**src/rtl/mdu_pkg.sv**
```systemverilog
// ---------------------------------------------------------------------------
// mdu_pkg -- shared definitions for the multiply/divide unit.
//   MDU_WIDTH    operand width (32)
//   MDU_ITER     iterations per multiply/divide (32)
//   mdu_op_e     Op encodings: 00 MULT, 01 MULTU, 10 DIV, 11 DIVU
//   mdu_state_e  FSM states IDLE / RUN / DONE
//   Helper functions for operand classification and conditional negation.
// ---------------------------------------------------------------------------
package mdu_pkg;

   localparam int MDU_WIDTH = 32;
   localparam int MDU_ITER  = 32;
   localparam int MDU_CNT_W = 6;

   // Counter value reached after the last iteration has been applied.
   localparam logic [MDU_CNT_W-1:0] MDU_LAST_CNT = MDU_CNT_W'(MDU_ITER);

   typedef enum logic [1:0] {
      OP_MULT  = 2'b00,
      OP_MULTU = 2'b01,
      OP_DIV   = 2'b10,
      OP_DIVU  = 2'b11
   } mdu_op_e;

   typedef enum logic [1:0] {
      ST_IDLE = 2'b00,
      ST_RUN  = 2'b01,
      ST_DONE = 2'b10
   } mdu_state_e;

   // Bit 0 of Op selects unsigned; bit 1 selects divide.
   function automatic logic op_is_signed(input logic [1:0] op);
      return ~op[0];
   endfunction

   function automatic logic op_is_div(input logic [1:0] op);
      return op[1];
   endfunction

   function automatic logic [MDU_WIDTH-1:0] cond_neg(input logic [MDU_WIDTH-1:0] v,
                                                     input logic               neg);
      return neg ? (~v + {{(MDU_WIDTH-1){1'b0}}, 1'b1}) : v;
   endfunction

   // Magnitude of an operand; 0x80000000 maps to 2^31, which fits unsigned.
   function automatic logic [MDU_WIDTH-1:0] mdu_abs(input logic [MDU_WIDTH-1:0] v,
                                                    input logic               is_signed);
      return cond_neg(v, is_signed & v[MDU_WIDTH-1]);
   endfunction

endpackage

```
**src/rtl/mdu_div_step.sv**
```systemverilog
// ---------------------------------------------------------------------------
// mdu_div_step -- one combinational restoring-division iteration.
// The partial remainder is shifted left pulling in the next dividend bit
// (MSB of the quotient register); the divisor is subtracted and the result
// kept only when no borrow occurs. The quotient bit enters at the LSB.
//   rem_in   partial remainder (always < divisor)
//   quo_in   quotient register (remaining dividend bits in the upper part)
//   divisor  divisor magnitude
//   rem_out  next partial remainder
//   quo_out  next quotient register
// ---------------------------------------------------------------------------
module mdu_div_step
   import mdu_pkg::*;
(
   input  logic [MDU_WIDTH-1:0] rem_in,
   input  logic [MDU_WIDTH-1:0] quo_in,
   input  logic [MDU_WIDTH-1:0] divisor,
   output logic [MDU_WIDTH-1:0] rem_out,
   output logic [MDU_WIDTH-1:0] quo_out
);

   logic [MDU_WIDTH:0] shifted;
   logic [MDU_WIDTH:0] diff;
   logic               borrow;

   assign shifted = {rem_in, quo_in[MDU_WIDTH-1]};
   assign diff    = shifted - {1'b0, divisor};
   assign borrow  = diff[MDU_WIDTH];

   // Since rem_in < divisor, shifted < 2*divisor, so the kept value fits.
   assign rem_out = borrow ? shifted[MDU_WIDTH-1:0] : diff[MDU_WIDTH-1:0];
   assign quo_out = {quo_in[MDU_WIDTH-2:0], ~borrow};

endmodule

```
**src/rtl/mult_div_unit.sv**
```systemverilog
// ---------------------------------------------------------------------------
// mult_div_unit -- iterative 32x32 multiply / 32/32 divide unit for HiLo.
// Multiply: shift-add, divide: restoring, one iteration per cycle on operand
// magnitudes, with the sign fixed up in a final cycle. Start sampled at edge N
// gives Done in the cycle after edge N+33. Divide by zero skips RUN.
// Optional feature: define MDU_DIV_EN to build the divide datapath; without
// it DIV/DIVU complete at once with HiLoEn=0 and HiLo unchanged.
//   Clk        clock, rising edge
//   Rst        asynchronous active-low reset
//   Start      request, accepted only in IDLE
//   Op         00 MULT, 01 MULTU, 10 DIV, 11 DIVU
//   A, B       operands (multiplicand/dividend, multiplier/divisor)
//   Busy       high in RUN and DONE
//   Done       one-cycle completion pulse
//   HiLoEn     HiLo write enable, with Done
//   HiLoWrite  {Hi, Lo} result, held between operations
//   DivByZero  pulse with Done when a divide had B==0
// ---------------------------------------------------------------------------
module mult_div_unit
   import mdu_pkg::*;
(
   input  logic                   Clk,
   input  logic                   Rst,
   input  logic                   Start,
   input  logic [1:0]             Op,
   input  logic [MDU_WIDTH-1:0]   A,
   input  logic [MDU_WIDTH-1:0]   B,
   output logic                   Busy,
   output logic                   Done,
   output logic                   HiLoEn,
   output logic [2*MDU_WIDTH-1:0] HiLoWrite,
   output logic                   DivByZero
);

   localparam int W = MDU_WIDTH;

   mdu_state_e           state;
   logic [MDU_CNT_W-1:0] cnt;
   logic [W-1:0]         opnd_q;     // multiplicand or divisor magnitude
   logic [2*W-1:0]       acc;        // {hi, lo}: product or {remainder, quotient}
   logic [2*W-1:0]       hilo_q;
   logic                 neg_res_q;  // negate product / quotient
   logic                 hilo_en_q;

   logic                 op_signed;
   logic                 a_neg;
   logic                 b_neg;
   logic [W-1:0]         mag_a;
   logic [W-1:0]         mag_b;
   logic [W:0]           mul_sum;
   logic [2*W-1:0]       mul_next;
   logic [2*W-1:0]       prod_fix;
   logic [2*W-1:0]       acc_next;
   logic [2*W-1:0]       result_final;
   logic                 start_skip;  // Start that goes straight to DONE
   logic [2*W-1:0]       skip_hilo;
   logic                 skip_en;

   assign op_signed = op_is_signed(Op);
   assign a_neg     = op_signed & A[W-1];
   assign b_neg     = op_signed & B[W-1];
   assign mag_a     = mdu_abs(A, op_signed);
   assign mag_b     = mdu_abs(B, op_signed);

   // Shift-add: lo holds the remaining multiplier bits; the carry out of the
   // hi addition shifts back into the hi half.
   assign mul_sum  = {1'b0, acc[2*W-1:W]} + (acc[0] ? {1'b0, opnd_q} : {(W+1){1'b0}});
   assign mul_next = {mul_sum, acc[W-1:1]};
   assign prod_fix = neg_res_q ? (~acc + 64'd1) : acc;

`ifdef MDU_DIV_EN
   logic         is_div_q;
   logic         neg_rem_q;  // remainder takes the sign of A
   logic         dbz_q;
   logic [W-1:0] rem_step;
   logic [W-1:0] quo_step;

   mdu_div_step u_div_step (
      .rem_in  (acc[2*W-1:W]),
      .quo_in  (acc[W-1:0]),
      .divisor (opnd_q),
      .rem_out (rem_step),
      .quo_out (quo_step)
   );

   assign acc_next     = is_div_q ? {rem_step, quo_step} : mul_next;
   assign result_final = is_div_q ? {cond_neg(acc[2*W-1:W], neg_rem_q),
                                     cond_neg(acc[W-1:0],   neg_res_q)}
                                  : prod_fix;
   assign start_skip   = op_is_div(Op) && (B == '0);
   assign skip_hilo    = {A, {W{1'b1}}};
   assign skip_en      = 1'b1;

   always_ff @(posedge Clk or negedge Rst) begin
      if (!Rst) begin
         is_div_q  <= 1'b0;
         neg_rem_q <= 1'b0;
         dbz_q     <= 1'b0;
      end else if (state == ST_IDLE && Start) begin
         is_div_q  <= op_is_div(Op);
         neg_rem_q <= a_neg;
         dbz_q     <= op_is_div(Op) && (B == '0);
      end
   end

   assign DivByZero = (state == ST_DONE) & dbz_q;
`else
   assign acc_next     = mul_next;
   assign result_final = prod_fix;
   assign start_skip   = op_is_div(Op);
   assign skip_hilo    = hilo_q;
   assign skip_en      = 1'b0;
   assign DivByZero    = 1'b0;
`endif

   // NOTE: state registers use non-blocking assignments so every flop samples
   // pre-edge values; all state (no memories here) is cleared by reset, so an
   // abort mid-RUN leaves nothing that could later complete.
   always_ff @(posedge Clk or negedge Rst) begin
      if (!Rst) begin
         state     <= ST_IDLE;
         cnt       <= '0;
         opnd_q    <= '0;
         acc       <= '0;
         hilo_q    <= '0;
         neg_res_q <= 1'b0;
         hilo_en_q <= 1'b0;
      end else begin
         case (state)
            ST_IDLE: begin
               if (Start) begin
                  cnt       <= '0;
                  neg_res_q <= a_neg ^ b_neg;
                  if (start_skip) begin
                     hilo_q    <= skip_hilo;
                     hilo_en_q <= skip_en;
                     state     <= ST_DONE;
                  end else begin
                     // Divide iterates over the dividend, multiply over the multiplier.
                     acc    <= {{W{1'b0}}, (op_is_div(Op) ? mag_a : mag_b)};
                     opnd_q <= op_is_div(Op) ? mag_b : mag_a;
                     state  <= ST_RUN;
                  end
               end
            end
            ST_RUN: begin
               // 32 iteration cycles, then one cycle applying the sign fix-up.
               if (cnt == MDU_LAST_CNT) begin
                  hilo_q    <= result_final;
                  hilo_en_q <= 1'b1;
                  state     <= ST_DONE;
               end else begin
                  acc <= acc_next;
                  cnt <= cnt + MDU_CNT_W'(1);
               end
            end
            ST_DONE: state <= ST_IDLE;
            default: state <= ST_IDLE;
         endcase
      end
   end

   assign Busy      = (state != ST_IDLE);
   assign Done      = (state == ST_DONE);
   assign HiLoEn    = (state == ST_DONE) & hilo_en_q;
   assign HiLoWrite = hilo_q;

endmodule
```
**config.mk**
```make
export PLATFORM = asap7
export DESIGN_NAME = mult_div_unit
export DESIGN_NICKNAME = d
export VERILOG_FILES = /design/src/rtl/mdu_pkg.sv /design/src/rtl/mdu_div_step.sv /design/src/rtl/mult_div_unit.sv
export SDC_FILE = /design/constraint.sdc
export NUM_CORES = 1
export LEC_CHECK = 0
export ABC_AREA = 1
export BUFFER_PORTS_ARGS = -buffer_cell BUFx2_ASAP7_75t_R
export CORE_MARGIN = 1
export CORE_UTILIZATION = 59
export CORNER = TC
export DETAILED_ROUTE_END_ITERATION = 10
export GPL_ROUTABILITY_DRIVEN = 0
export PLACE_DENSITY_LB_ADDON = 0.08
export SKIP_LAST_GASP = 1
export SYNTH_ARGS = -nofsm -noshare
export SYNTH_HDL_FRONTEND = slang
export SYNTH_SLANG_ARGS = --single-unit
```
**constraint.sdc**
```tcl
# times in ps, capacitances in fF
create_clock -name Clk -period 720 [get_ports Clk]
set_clock_uncertainty 20 [all_clocks]
set_input_delay 144 -clock Clk [delete_from_list [all_inputs] [get_ports Clk]]
set_output_delay 144 -clock Clk [all_outputs]
set_load 0.5 [all_outputs]
```
**asap7_excerpts/config.mk**
```make
# Excerpt of asap7/config.mk
# The design's config.mk overrides what is set with ?=.
export DONT_USE_CELLS          = *x1p*_ASAP7* *xp*_ASAP7*
export DONT_USE_CELLS          += SDF* ICG*
export PLACE_DENSITY ?= 0.60
export MIN_ROUTING_LAYER       ?= M2
export MIN_CLK_ROUTING_LAYER   ?= M4
export MAX_ROUTING_LAYER       ?= M7
```
**asap7_excerpts/tech.lef**
```lef
# Excerpt of asap7/lef/asap7_tech_1x_201209.lef
LAYER M1
  TYPE ROUTING ;
  DIRECTION VERTICAL ;
  PITCH 0.036 ;
  WIDTH 0.018 ;
END M1
LAYER M2
  TYPE ROUTING ;
  DIRECTION HORIZONTAL ;
  WIDTH 0.018 ;
  PITCH 0.045 0.036 ;
END M2
LAYER M3
  TYPE ROUTING ;
  DIRECTION VERTICAL ;
  PITCH 0.036 ;
  WIDTH 0.018 ;
END M3
LAYER M4
  TYPE ROUTING ;
  DIRECTION HORIZONTAL ;
  PITCH 0.048 ;
  WIDTH 0.024 ;
END M4
LAYER M5
  TYPE ROUTING ;
  DIRECTION VERTICAL ;
  PITCH 0.048 ;
  WIDTH 0.024 ;
END M5
LAYER M6
  TYPE ROUTING ;
  DIRECTION HORIZONTAL ;
  PITCH 0.064 ;
  WIDTH 0.032 ;
END M6
LAYER M7
  TYPE ROUTING ;
  DIRECTION VERTICAL ;
  PITCH 0.064 ;
  WIDTH 0.032 ;
  TYPE ROUTING ;
  DIRECTION VERTICAL ;
END M7
# Excerpt of asap7/lef/asap7sc7p5t_28_R_1x_220121a.lef
SITE asap7sc7p5t
  CLASS CORE ;
  SIZE 0.054 BY 0.270 ;
END asap7sc7p5t
```
**asap7_excerpts/setRC.tcl**
```tcl
# Excerpt of asap7/setRC.tcl
# kohm/um and fF/um, for estimates until the routed wires are extracted.
set_layer_rc -layer M2 -resistance 4.62311E-02 -capacitance 1.84542E-01
set_layer_rc -layer M3 -resistance 3.63251E-02 -capacitance 1.53955E-01
set_layer_rc -layer M4 -resistance 2.03083E-02 -capacitance 1.89434E-01
set_layer_rc -layer M5 -resistance 1.93005E-02 -capacitance 1.71593E-01
set_layer_rc -layer M6 -resistance 1.18619E-02 -capacitance 1.76146E-01
set_layer_rc -layer M7 -resistance 1.25311E-02 -capacitance 1.47030E-01
set_wire_rc -signal -resistance 3.23151E-02 -capacitance 1.73323E-01
set_wire_rc -clock -resistance 5.13971E-02 -capacitance 1.44549E-01
```
**asap7_excerpts/cells.lib**
```liberty
/* An excerpt, not the whole library; the values are those that the flow read. It holds, for a
   selection of cell families, the type with the most total area after synthesis (run 1). Some cells
   of the worst setup path after layout (run 1) are included. Some of that path's arcs have their
   delay table, with only the index points near the path's slews and loads. Where several tables fit
   an arc's edges, the slowest sets its delay; tables that set no delay on this path are left out.
   The other tables are samples, cut to their first index points. All files have the units and
   conditions of the first. Everything else is left out. */
/* asap7/lib/NLDM/asap7sc7p5t_AO_RVT_TT_nldm_211120.lib.gz */
library (asap7sc7p5t_AO_RVT_TT_nldm_211120) {
  delay_model : table_lookup;
  capacitive_load_unit (1,ff);
  leakage_power_unit : "1pW";
  time_unit : "1ps";
  voltage_unit : "1V";
  input_threshold_pct_fall : 50;
  input_threshold_pct_rise : 50;
  nom_temperature : 25;
  nom_voltage : 0.7;
  output_threshold_pct_fall : 50;
  output_threshold_pct_rise : 50;
  slew_lower_threshold_pct_fall : 10;
  slew_lower_threshold_pct_rise : 10;
  slew_upper_threshold_pct_fall : 90;
  slew_upper_threshold_pct_rise : 90;
  operating_conditions (PVT_0P7V_25C) {
    process : 1;
    temperature : 25;
    voltage : 0.7;
  }
  cell (AO21x1_ASAP7_75t_R) {
    area : 0.08748;
    leakage_power () {
      value : 121.333;
    }
    pin (Y) {
      direction : output;
      function : "(A1 * A2) + (B)";
    }
    pin (A1) {
      direction : input;
      capacitance : 0.556025;
    }
    pin (A2) {
      direction : input;
      capacitance : 0.57002;
    }
    pin (B) {
      direction : input;
      capacitance : 0.570737;
    }
  }
}
/* asap7/lib/NLDM/asap7sc7p5t_INVBUF_RVT_TT_nldm_220122.lib.gz */
library (asap7sc7p5t_INVBUF_RVT_TT_nldm_211120) {
  lu_table_template (delay_template_7x7_x1) {
    variable_1 : input_net_transition;
    variable_2 : total_output_net_capacitance;
  }
  cell (INVx2_ASAP7_75t_R) {
    area : 0.05832;
    pin (Y) {
      direction : output;
      function : "!A";
      timing () {
        related_pin : "A";
        timing_sense : negative_unate;
        timing_type : combinational;
        cell_fall (delay_template_7x7_x1) {
          index_1 ("40, 80, 160");
          index_2 ("5.76, 11.52");
          values ( \
            "24.2315, 34.7631", \
            "32.6405, 46.77", \
            "43.4081, 62.7872" \
          );
        }
      }
    }
    pin (A) {
      direction : input;
      capacitance : 1.19281;
    }
  }
}
/* asap7/lib/NLDM/asap7sc7p5t_OA_RVT_TT_nldm_211120.lib.gz */
library (asap7sc7p5t_OA_RVT_TT_nldm_211120) {
  lu_table_template (delay_template_7x7_x1) {
    variable_1 : input_net_transition;
    variable_2 : total_output_net_capacitance;
  }
  power_lut_template (power_template_7x7_x1) {
    variable_1 : input_transition_time;
    variable_2 : total_output_net_capacitance;
  }
  cell (OAI21x1_ASAP7_75t_R) {
    area : 0.11664;
    leakage_power () {
      value : 140.085;
    }
    pin (Y) {
      direction : output;
      function : "(!A1 * !A2) + (!B)";
      timing () {
        related_pin : "B";
        timing_sense : negative_unate;
        timing_type : combinational;
        when : "(!A1 * A2)";
        cell_rise (delay_template_7x7_x1) {
          index_1 ("20, 40, 80");
          index_2 ("0.72, 1.44");
          values ( \
            "10.0604, 12.2765", \
            "13.3827, 16.5399", \
            "17.9001, 22.2885" \
          );
        }
      }
      internal_power () {
        related_pin : "B";
        when : "(!A1 * A2)";
        rise_power (power_template_7x7_x1) {
          index_1 ("5, 10, 20");
          index_2 ("0.72, 1.44, 2.88");
          values ( \
            "0.340016, 0.343668, 0.349536", \
            "0.330112, 0.336726, 0.33913", \
            "0.325808, 0.327741, 0.335366" \
          );
        }
      }
    }
    pin (A1) {
      direction : input;
      capacitance : 1.1124;
    }
    pin (A2) {
      direction : input;
      capacitance : 0.952497;
    }
    pin (B) {
      direction : input;
      capacitance : 1.25069;
    }
  }
}
/* asap7/lib/NLDM/asap7sc7p5t_SEQ_RVT_TT_nldm_220123.lib */
library (asap7sc7p5t_SEQ_RVT_TT_nldm_220123) {
  lu_table_template (delay_template_7x7) {
    variable_1 : input_net_transition;
    variable_2 : total_output_net_capacitance;
  }
  power_lut_template (passive_power_template_7x1) {
    variable_1 : input_transition_time;
  }
  cell (DFFASRHQNx1_ASAP7_75t_R) {
    area : 0.37908;
    leakage_power () {
      value : 288.555;
    }
    pin (QN) {
      direction : output;
      function : "IQN";
      timing () {
        related_pin : "CLK";
        timing_sense : non_unate;
        timing_type : rising_edge;
        cell_rise (delay_template_7x7) {
          index_1 ("10, 20, 40, 80");
          index_2 ("2.88, 5.76, 11.52");
          values ( \
            "66.7304, 80.8384, 105.117", \
            "70.0939, 84.197, 108.496", \
            "75.668, 89.7751, 114.05", \
            "83.5705, 97.6775, 121.97" \
          );
        }
      }
    }
    pin (CLK) {
      direction : input;
      capacitance : 0.462899;
      internal_power () {
        when : "(!D * !RESETN * !SETN * !QN)";
        rise_power (passive_power_template_7x1) {
          index_1 ("5, 10, 20");
          values ( \
            "0.267014, 0.264108, 0.259228" \
          );
        }
      }
    }
    pin (D) {
      direction : input;
      capacitance : 0.561679;
    }
    pin (RESETN) {
      direction : input;
      capacitance : 0.73979;
    }
    pin (SETN) {
      direction : input;
      capacitance : 1.07945;
    }
    ff (IQN,IQNN) {
      clear : "!SETN";
      clocked_on : "CLK";
      next_state : "!D";
      preset : "!RESETN";
    }
  }
}
/* asap7/lib/NLDM/asap7sc7p5t_SIMPLE_RVT_TT_nldm_211120.lib.gz */
library (asap7sc7p5t_SIMPLE_RVT_TT_nldm_211120) {
  lu_table_template (delay_template_7x7_x1) {
    variable_1 : input_net_transition;
    variable_2 : total_output_net_capacitance;
  }
  cell (AND2x4_ASAP7_75t_R) {
    area : 0.1458;
    pin (Y) {
      direction : output;
      function : "(A * B)";
      timing () {
        related_pin : "B";
        timing_sense : positive_unate;
        timing_type : combinational;
        cell_rise (delay_template_7x7_x1) {
          index_1 ("20, 40, 80, 160");
          index_2 ("46.08, 92.16");
          values ( \
            "67.9941, 113.772", \
            "73.11, 118.879", \
            "79.77, 125.643", \
            "88.4222, 134.665" \
          );
        }
      }
    }
    pin (A) {
      direction : input;
      capacitance : 1.02282;
    }
    pin (B) {
      direction : input;
      capacitance : 0.986417;
    }
  }
  cell (NAND2x1_ASAP7_75t_R) {
    area : 0.08748;
    pin (Y) {
      direction : output;
      function : "(!A) + (!B)";
      timing () {
        related_pin : "B";
        timing_sense : negative_unate;
        timing_type : combinational;
        cell_fall (delay_template_7x7_x1) {
          index_1 ("40, 80, 160");
          index_2 ("0.72, 1.44, 2.88");
          values ( \
            "12.9037, 16.8992, 23.1671", \
            "15.9811, 21.3879, 30.0204", \
            "19.2702, 26.6206, 38.4652" \
          );
        }
      }
    }
    pin (A) {
      direction : input;
      capacitance : 0.990183;
    }
    pin (B) {
      direction : input;
      capacitance : 0.990331;
    }
  }
  cell (NOR2x1_ASAP7_75t_R) {
    area : 0.08748;
    leakage_power () {
      value : 82.0628;
    }
    pin (Y) {
      direction : output;
      function : "(!A * !B)";
      timing () {
        related_pin : "B";
        timing_sense : negative_unate;
        timing_type : combinational;
        cell_rise (delay_template_7x7_x1) {
          index_1 ("20, 40");
          index_2 ("2.88, 5.76, 11.52, 23.04");
          values ( \
            "21.623, 32.8967, 55.2697, 99.886", \
            "27.8606, 39.4473, 61.8779, 106.531" \
          );
        }
      }
    }
    pin (A) {
      direction : input;
      capacitance : 1.00136;
    }
    pin (B) {
      direction : input;
      capacitance : 1.01718;
    }
  }
  cell (XOR2x2_ASAP7_75t_R) {
    area : 0.16038;
    leakage_power () {
      value : 239.295;
    }
    pin (Y) {
      direction : output;
      function : "(A * !B) + (!A * B)";
    }
    pin (A) {
      direction : input;
      capacitance : 0.920837;
    }
    pin (B) {
      direction : input;
      capacitance : 0.972031;
    }
  }
}
```
# == The excerpt's cells in the synthesized netlist (run 1) ==
# synth_cell_usage
cell,count,area_um2
DFFASRHQNx1,170,64.444
OAI21x1,152,17.729
NOR2x1,185,16.184
XOR2x2,98,15.717
AO21x1,179,15.659
NAND2x1,171,14.959
INVx2,9,0.525
AND2x4,3,0.437
types not in the excerpt (36),803,70.553
total,1770,216.207

# == Slew, load and delay along the final worst setup path (run 1) ==
# Loads are pin plus wire capacitance. Wire resistance can move a delay away from a plain table lookup.
# layout_launch
kind,reg-to-reg
launch_clock_arrival_ps,87.4
# layout_arcs
cell,arc,edges,input_wire_delay_ps,input_slew_ps,output_load_fF,cell_delay_ps,t_out_ps
DFFASRHQNx1,CLK to QN,rise to rise,0.0,20.0,3.65,73.6,161.0
NAND2x1,B to Y,rise to fall,0.5,47.0,2.09,20.6,182.1
NOR2x1,B to Y,fall to rise,0.3,25.3,8.30,44.0,226.4
AND2x4,B to Y,rise to rise,0.6,79.4,50.02,77.6,304.6
INVx2,A to Y,rise to fall,2.3,126.2,9.69,49.7,356.7
NAND2x2,A to Y,fall to rise,1.4,65.5,2.00,28.1,386.2
BUFx3,A to Y,rise to rise,0.1,28.0,49.13,72.3,458.7
OA21x2,B to Y,rise to rise,22.6,177.9,1.40,45.0,526.3
OAI21x1,B to Y,rise to fall,0.1,17.4,1.36,13.9,540.3
OAI21x1,B to Y,fall to rise,0.1,34.8,0.76,12.7,553.0
# layout_path_end
t_arrival_ps,553.1
required_ps,762.3
slack_ps,209.1

==> out/qor.yml, run 1 <==
syn_area_um2: 216
irDropWorstVdd_v: 0.00280
cts_buffers: 17
synthArstFlopShare_pct: 100
place_area_um2: 233
n_antenna_cell: 0
synth_cell_type_count: 44
drtIter0Drc: 267
grt-ovfl-total: 0
io_pins: 137
hpwl_um: 3890
ys_ff_latch: 170
ctsHoldBuffers: 0
ant_nets: 0
dieArea_um2: 447
crit_slowest_cell: "AND2x4"
grt_use_m2_pct: 34.7
yosysSeqAreaShare_pct: 29.8
num_vias: 16000
netlist_instances: 1770
r2r_cells: 9
grt_pass1_wl_um: 7610
portBuffers: 135
syn_to_final_growth_pct: 10.6
path_buf_inv: 2
worstMarginPinSlew_ps: 271
fmax_mhz: 1960
leakage_nw: 169
cts-root-buf: "BUFx4"
drv_slew: 0
endpoint_kind: "flop"
p_per_area_mw_per_mm2: 8230
clock_sinks: 170
synth_top_area_share_pct: 29.8
grt.busiest_layer: "M2"
routed_wl_um: 4850
die_y_um: 21.1
cpPeakStageDelay_ps: 78
clk_path_buf_depth: 2
synth.avg_cell_area_um2: 0.122
cts_resized: 0
insertion_delay_ps: 88
timing.critical_path.max_delay_family: "simple AND/OR/NAND/NOR gates"
grt_usage_pct: 13.2
cts_setup_buffers: 0
cts-htree-levels: 4
cp_cell_sequence: "NAND2x1 -> NOR2x1 -> AND2x4 -> INVx2 -> NAND2x2 -> BUFx3 -> OA21x2 -> OAI21x1 -> OAI21x1"
drc: 0
grt_pass1_vias: 14300
setup_viol: 0
placed_cells: 2159
fillers: 2062
core_um2: 361
hp-class: "input pin to async pin"
path_class: "flop to flop"
core.rowCount: 70
timing.rr.start: "state[0]$_DFFE_PN0P_"
reg2reg_to: "acc[23]$_DFFE_PN0P_"
cts_tree: "done"
drive_gt1_share_pct: 23.4
clk_pin_slew_ps: 20
dr.pass1.iters: 4
fin_crit_sh_pct: 71.0
wl_per_cell_um: 2.21
nets: 2108
fin_cells: 2191
grt_max_degree: 141
finalCriticalPeriod_ps: 511
design_area_um2: 239
grt_util_m4_pct: 4.14
final_common_cell: "INVx1"
yosysWarnings: 1
rsz0062_at_grt: "false"
start_util_pct: 59.8
crit_path_start: "state[0]$_DFFE_PN0P_"
fin_tns_setup_ps: 0
final_cell_mix: "INVx1, NOR2x1, AO21x1"
synthFlopType: "DFFASRHQNx1"
yosys.area.top_type: "DFFASRHQNx1"
cpMostUsedCell: "OAI21x1"
start_kind: "flop"
slew_headroom_pct: 15.2
synth_area_leaders: "DFFASRHQNx1, OAI21x1, NOR2x1"
die_w_um: 21.1
crit_fanout: 54
finalHoldViolations: 0
worstPathRequired_ps: 762
grtUsagem3_pct: 24.4
run_status: "complete, no violations"
r2r_setup_slack_ps: 209
via_per_inst: 7.30
max_cap_violations: 0
cp.arrival_ps: 553
-- per-layer routing --
| layer | routed length (µm) | up-vias |
|---|---|---|
| M4 | 616 | 70 |
| M2 | 1970 | 8766 |
| M5 | 63 | 0 |
| M6 | 0 | 0 |
| M7 | 0 | - |
| M1 | - | 6045 |
| M3 | 2200 | 1121 |
-- through the flow --
step	utilization [%]	worst slack, ps	hold WS (ps)	total power, mW
6_report	66.2	209	28.8	1.97
3_5_place_dp	64.5	146	37.3	1.70
3_3_place_gp	64.5	154	36.7	1.69
2_1_floorplan	-	295	34.8	1.57
4_1_cts	66.2	215	26.0	1.96
5_1_grt	66.2	187	22.9	2.03
-- cells in the mapped netlist (4+ instances only) --
master,instances
OAI22x1,23
NAND2x2,30
AOI21x1,77
XNOR2x2,12
OAI21x1,152
INVx1,279
BUFx2,59
AND2x2,58
NOR3x1,12
OR3x2,10
INVx2,9
XOR2x2,98
NAND3x1,26
NOR2x2,19
AO22x1,6
OR3x1,44
AO22x2,4
OR4x1,5
NOR2x1,185
AO21x1,179
AND4x1,10
OA21x2,46
DFFASRHQNx1,170
OA22x2,4
BUFx12f,4
AND3x1,50
NAND2x1,171
-- registers in the layout, indices dropped and copies added (netlist names) --
| register | cells |
|---|---|
| hilo_en_q | 1 |
| state | 2 |
| acc | 64 |
| HiLoWrite | 64 |
| neg_res_q | 1 |
| opnd_q | 32 |
| cnt | 6 |
-- kinds of logic (layout without fill, tap and decap cells) --
kind of cell             Yosys count  in the layout  synth area share [%]
flip-flops                       170            170                  29.8
other                              2            171                0.0405
AO/OA/AOI/OAI                    498            498                  24.6
adder cells (fa/ha/maj)            1              1                0.0944
AND/OR/NAND/NOR                  629            629                  28.3
XOR/XNOR                         114            114                  8.48
buffers and inverters            356            468                  8.63
-- power by group --
| group | switching [mW] | internal (mW) |
|---|---|---|
| clock | 0.128 | 0.127 |
| combinational | 0.695 | 0.526 |
| sequential | 0.148 | 0.343 |
| total | 0.971 | 0.996 |
-- cell type report --
class / instances / area [µm²] / area share [%]
clock buffers: 20 / 3.98 / 1.66
clock inverters: 12 / 2.23 / 0.933
inverters: 289 / 12.8 / 5.37
multi-input cells: 1242 / 133 / 55.6
flip-flops and latches: 170 / 64.4 / 27.0
well taps: 140 / 4.08 / 1.71
tie cells: 171 / 7.48 / 3.13
repair buffers: 147 / 11.0 / 4.62
-- worst max path at each step --
stage                                      endpoint  slack (ps)  depth (start not counted)
after global placement          acc[26]$_DFFE_PN0P_         154                         10
after floorplan                 acc[29]$_DFFE_PN0P_         295                          9
after global routing            acc[23]$_DFFE_PN0P_         187                          9
after detailed placement        acc[28]$_DFFE_PN0P_         146                         10
after CTS                 HiLoWrite[61]$_DFFE_PN0P_         215                         10
final                           acc[23]$_DFFE_PN0P_         209                          9
Note: power is estimated with default switching activity, not from simulation.
==> inputs of run 2 (changes only) <==
- CORE_UTILIZATION: 59 -> 56
- clock period: 720 -> 450 ps (I/O delays scaled with it)
==> out/qor.yml, run 2 (same netlist as run 1, synthesis figures left out) <==
setup_viol: 0  # unchanged
drtIter0Drc: 309  # was 267
ant_nets: 0  # unchanged
grt_usage_pct: 12.9  # was 13.2%
irDropWorstVdd_v: 0.00508  # was 0.00280 V
grt-ovfl-total: 0  # unchanged
grt_pass1_vias: 14300  # about the same
design_area_um2: 241  # was 239 µm²
cpPeakStageDelay_ps: 72  # was 78 ps
die_w_um: 21.6  # was 21.1 µm
start_kind: "flop"  # unchanged
grt_pass1_wl_um: 7580  # was 7610 µm
r2r_setup_slack_ps: 27  # was 209 ps
fillers: 2230  # was 2062
leakage_nw: 173  # was 169 nW
rsz0062_at_grt: "false"  # unchanged
routed_wl_um: 4900  # was 4850 µm
cts-htree-levels: 4  # unchanged
ctsHoldBuffers: 2  # was 0
final_cell_mix: "INVx1, NOR2x1, AO21x1"  # unchanged
p_per_area_mw_per_mm2: 13000  # was 8230 mW/mm²
wl_m2_um: 2060  # was 1970 µm
fin_crit_sh_pct: 94.0  # was 71.0%
wl_m4_um: 553  # was 616 µm
cts-root-buf: "BUFx4"  # unchanged
postLayoutCoreUtil_pct: 63.2  # was 66.2%
worstMarginPinSlew_ps: 191  # was 271 ps
path_class: "flop to flop"  # unchanged
cts_setup_buffers: 0  # unchanged
fmax_mhz: 2360  # was 1960 MHz
worstPathRequired_ps: 497  # was 762 ps
grt_max_degree: 60  # was 141
final_common_cell: "INVx1"  # unchanged
syn_to_final_growth_pct: 11.4  # was 10.6%
cp_cell_sequence: "BUFx24 -> OR3x1 -> NAND2x1 -> NOR2x2 -> NAND2x2 -> INVx1 -> NAND2x1 -> OR2x2 -> NOR2x1 -> OAI21x1 -> NAND2x1 -> OAI21x1"  # was NAND2x1 -> NOR2x1 -> AND2x4 -> INVx2 -> NAND2x2 -> BUFx3 -> OA21x2 -> OAI21x1 -> OAI21x1
cp.arrival_ps: 470  # was 553 ps
dr.pass1.iters: 4  # unchanged
endpoint_kind: "flop"  # unchanged
clock_sinks: 170  # unchanged
holdWs_ps: 4.77  # was 28.8 ps
portBuffers: 135  # unchanged
fin_tns_setup_ps: 0  # unchanged
clk_pin_slew_ps: 17  # was 20 ps
finalHoldViolations: 0  # unchanged
finalCriticalPeriod_ps: 423  # was 511 ps
pre_cts_slack_ps: 40.3  # was 146 ps
cts_tree: "done"  # unchanged
hpwl_um: 4020  # was 3890 µm
num_vias: 15900  # was 16000
cts_buffers: 17  # unchanged
die_y_um: 21.6  # was 21.1 µm
clk_path_buf_depth: 2  # unchanged
cpMostUsedCell: "NAND2x1"  # was OAI21x1
nets: 2130  # was 2108
dieArea_um2: 469  # was 447 µm²
hp-class: "input pin to async pin"  # unchanged
slew_headroom_pct: 40.2  # was 15.2%
drv_slew: 0  # unchanged
io_pins: 137  # unchanged
crit_fanout: 52  # was 54
top_layer: "M5"  # unchanged
run_status: "complete, no violations"  # unchanged
cts_resized: 0  # unchanged
core_um2: 381  # was 361 µm²
setup_slack_ps: 27.1  # was 209 ps
n_antenna_cell: 0  # unchanged
max_cap_violations: 0  # unchanged
dr_wl_m3_um: 2200  # about the same
via_per_inst: 7.19  # was 7.30
start_util_pct: 56.7  # was 59.8%
crit_slowest_cell: "DFFASRHQNx1"  # was AND2x4
drc: 0  # unchanged
insertion_delay_ps: 88  # about the same
drive_gt1_share_pct: 24.2  # was 23.4%
core.rowCount: 72  # was 70
wl_per_cell_um: 2.21  # about the same
place_area_um2: 235  # was 233 µm²
-- run 2: power by group --
group / switching, mW / internal [mW] / leakage, nW
Clock: 0.174 / 0.200 / 7.06
Combinational: 1.14 / 0.860 / 139
Sequential: 0.209 / 0.550 / 26.9
Total: 1.53 / 1.61 / 173
-- run 2: critical path: cells and delay by family (launching register included) --
kind | cells | cell delay [ps]
buffers and inverters | 2 | 52
DFF | 1 | 72
and+or+nand+nor | 8 | 204
AOI/OAI and AO/OA | 2 | 30
-- run 2: worst paths after layout --
check / startpoint / endpoint / cells after the start
max reg2reg: acc[0]$_DFFE_PN0P_ / acc[59]$_DFFE_PN0P_ / 12
max in group asynchronous: Rst / HiLoWrite[5]$_DFFE_PN0P_ / 3
min reg2reg: HiLoWrite[44]$_DFFE_PN0P_ / HiLoWrite[44]$_DFFE_PN0P_ / 1
min: Rst / opnd_q[24]$_DFFE_PN0P_ / 2
min in group Clk: Op[1] / state[1]$_DFFE_PN0P_ / 3
max: acc[0]$_DFFE_PN0P_ / acc[59]$_DFFE_PN0P_ / 12
-- run 2: cell type report --
type	instances	area (µm²)	share of cell area, %
tap	144	4.20	1.74
clock buffer	23	4.24	1.76
clock inverter	8	0.948	0.394
inverter	289	12.8	5.33
timing repair buffer	169	13.7	5.68
sequential	170	64.4	26.8
multi-input combinational	1242	133	55.2
tie	171	7.48	3.11
-- run 2: metal layers --
metal	vias up	GRT usage, %
M3	947	23.5
M6	0	0
M2	8801	34.4
M7	-	0
M1	6089	-
M5	0	2.12
M4	89	3.50
-- run 2: metrics by stage --
stage | instances | total power, mW
2_1_floorplan | 1939 | 2.51
3_3_place_gp | 2182 | 2.73
3_5_place_dp | 2182 | 2.75
4_1_cts | 2215 | 3.12
5_1_grt | 2216 | 3.24
6_report | 2216 | 3.14
==> inputs of run 3 (changes only) <==
- ABC_AREA: 1 -> not set
- CTS_BUF_LIST: not set -> BUFx4_ASAP7_75t_R BUFx8_ASAP7_75t_R
==> out/qor.yml, run 3 <==
run_status: "complete, no violations"  # unchanged
fmax_mhz: 2260  # was 2360 MHz
grt_max_degree: 77  # was 60
die_y_um: 21.3  # was 21.6 µm
fin_crit_sh_pct: 98.1  # was 94.0%
switching_share_pct: 32.0  # was 48.6%
final_common_cell: "AO21x1"  # was INVx1
cts-root-buf: "BUFx4"  # unchanged
cpMostUsedCell: "BUFx6f"  # was NAND2x1
p_per_area_mw_per_mm2: 2980  # was 13000 mW/mm²
drtIter0Drc: 504  # was 309
start_kind: "flop"  # unchanged
leakage_nw: 239  # was 173 nW
internal-power_mw: 0.480  # was 1.61 mW
ys_ff_latch: 170  # unchanged
dieArea_um2: 452  # was 469 µm²
power_mw: 0.707  # was 3.14 mW
die_w_um: 21.3  # was 21.6 µm
crit_slowest_cell: "DFFASRHQNx1"  # unchanged
worstMarginPinSlew_ps: 260  # was 191 ps
num_vias: 16200  # was 15900
clock_sinks: 170  # unchanged
synth_cell_type_count: 43  # was 44
hp-class: "input pin to async pin"  # unchanged
ant_nets: 0  # unchanged
cts_tree: "done"  # unchanged
fin_cells: 2074  # was 2216
io_pins: 137  # unchanged
via_per_inst: 7.83  # was 7.19
cts_buffers: 17  # unchanged
pwr-share-clk_pct: 47.3  # was 11.9%
setup_viol: 0  # unchanged
synthFlopType: "DFFASRHQNx1"  # unchanged
synth_area_leaders: "DFFASRHQNx1, AO21x1, XNOR2x2"  # was DFFASRHQNx1, OAI21x1, NOR2x1
nets: 1989  # was 2130
placed_cells: 2037  # was 2182
cts-htree-levels: 4  # unchanged
rsz0062_at_grt: "false"  # unchanged
synth_top_area_share_pct: 31.0  # was 29.8%
hpwl_um: 3680  # was 4020 µm
n_antenna_cell: 0  # unchanged
yosysWarnings: 1  # unchanged
synthArstFlopShare_pct: 100  # unchanged
clk_pin_slew_ps: 20  # was 17 ps
p_sw_mw: 0.226  # was 1.53 mW
pwr-share-comb_pct: 11.6  # was 63.9%
insertion_delay_ps: 83  # was 88 ps
dr.pass1.iters: 4  # unchanged
portBuffers: 135  # unchanged
core.rowCount: 71  # was 72
yosysSeqAreaShare_pct: 31.0  # was 29.8%
routed_wl_um: 4720  # was 4900 µm
wl_per_cell_um: 2.28  # was 2.21 µm
holdWs_ps: 8.96  # was 4.77 ps
worstPathRequired_ps: 494  # was 497 ps
max_cap_violations: 0  # unchanged
irDropWorstVdd_v: 0.00193  # was 0.00508 V
grt_pass1_wl_um: 7340  # was 7580 µm
drc: 0  # unchanged
yosysMostFrequentCell: "AO21x1"  # was INVx1
finalCriticalPeriod_ps: 442  # was 423 ps
clk_path_buf_depth: 2  # unchanged
cp.arrival_ps: 486  # was 470 ps
finalHoldViolations: 0  # unchanged
core_um2: 369  # was 381 µm²
crit_fanout: 47  # was 52
endpoint_kind: "flop"  # unchanged
cpPeakStageDelay_ps: 66  # was 72 ps
netlist_instances: 1604  # was 1770
setup_slack_ps: 8.38  # was 27.1 ps
path_class: "flop to flop"  # unchanged
drv_slew: 0  # unchanged
syn_to_final_growth_pct: 14.1  # was 11.4%
drive_gt1_share_pct: 36.7  # was 24.2%
start_util_pct: 56.4  # was 56.7%
grt_usage_pct: 12.5  # was 12.9%
syn_area_um2: 208  # was 216 µm²
synth.avg_cell_area_um2: 0.129  # was 0.122 µm²
pwr-share-seq_pct: 41.0  # was 24.2%
slew_headroom_pct: 18.8  # was 40.2%
grt_pass1_vias: 14200  # was 14300
ys_top_cells_by_count: "AO21x1, DFFASRHQNx1, INVx1"  # was INVx1, NOR2x1, AO21x1
cp_cell_sequence: "BUFx6f -> BUFx12f -> BUFx6f -> OR5x1 -> AO33x2 -> OR2x2 -> AO211x2 -> AO21x1 -> NAND3x1 -> AO32x1"  # was BUFx24 -> OR3x1 -> NAND2x1 -> NOR2x2 -> NAND2x2 -> INVx1 -> NAND2x1 -> OR2x2 -> NOR2x1 -> OAI21x1 -> NAND2x1 -> OAI21x1
yosys.area.top_type: "DFFASRHQNx1"  # unchanged
pre_cts_slack_ps: -9.86  # was 40.3 ps
grt-ovfl-total: 0  # unchanged
final_cell_mix: "AO21x1, DFFASRHQNx1, TIEHIx1"  # was INVx1, NOR2x1, AO21x1
-- run 3: cells by family (layout without fill, tap and decap cells) --
group	after synthesis	count (layout)	share of synthesized area, %
flops	170	170	31.0
compound gates	507	507	26.5
other cells	2	171	0.0421
simple gates	493	493	22.7
xor+xnor	145	145	11.2
buf+inv	276	435	7.77
fa+ha+maj	11	11	0.730
-- run 3: worst paths after layout --
check	from	cells after the start	end	slack, ps
worst min-delay path	Rst	1	HiLoWrite[55]$_DFFE_PN0P_	9
worst min register to register	HiLoWrite[54]$_DFFE_PN0P_	2	HiLoWrite[54]$_DFFE_PN0P_	49
min in group Clk	Op[1]	2	state[1]$_DFFE_PN0P_	10
max in group asynchronous	Rst	2	HiLoWrite[44]$_DFFE_PN0P_	270
worst max-delay path	acc[0]$_DFFE_PN0P_	10	acc[56]$_DFFE_PN0P_	8
worst max register to register	acc[0]$_DFFE_PN0P_	10	acc[56]$_DFFE_PN0P_	8
-- run 3: repair_timing --
| item | in CTS | in global routing |
|---|---|---|
| hold buffers | 1 | 0 |
| resized for setup | 0 | 13 |
| setup buffers | 0 | 2 |
| hold endpoints to repair | 1 | 0 |
| endpoints found under the setup margin | 0 | 5 |
-- run 3: power by group through the flow --
| stage | clock, mW | combinational, mW | sequential, mW |
|---|---|---|---|
| 2_1_floorplan | 0 | 0.0480 | 0.299 |
| 3_5_place_dp | 0 | 0.0817 | 0.299 |
| 5_1_grt | 0.353 | 0.0868 | 0.290 |
| 4_1_cts | 0.339 | 0.0819 | 0.290 |
| 6_report | 0.335 | 0.0823 | 0.290 |
| 3_3_place_gp | 0 | 0.0810 | 0.299 |
-- run 3: cell type report --
cell class / instances / area [µm²]
tie: 171 / 7.48
fill: 2122 / 132
timing repair buffer: 265 / 22.7
sequential: 170 / 64.4
clock inverter: 13 / 1.72
clock buffer: 19 / 3.18
multi-input combinational: 1156 / 127
tap: 142 / 4.14
inverter: 138 / 6.04
-- run 3: worst max-delay path, delay by kind of cell, from the launching register on --
kind	cells	cell delay (ps)
AO/OA/AOI/OAI	4	125
buffers and inverters	3	91
flip-flops	1	66
AND/OR/NAND/NOR	3	95
-- run 3: stage by stage --
step	TNS [ps]	util, %	area, µm²
after floorplan	-329	-	216
after global routing	0	64.3	237
after global placement	-19.3	62.7	231
after detailed placement	-34.3	62.7	231
after CTS	0	64.0	236
final	0	64.3	237
-- run 3: layer usage --
| metal | track usage [%] | wire length, µm |
|---|---|---|
| M7 | 0 | 0 |
| M6 | 0 | 6 |
| M5 | 2.08 | 71 |
| M4 | 3.26 | 561 |
| M3 | 22.4 | 2100 |
| M2 | 33.7 | 1990 |
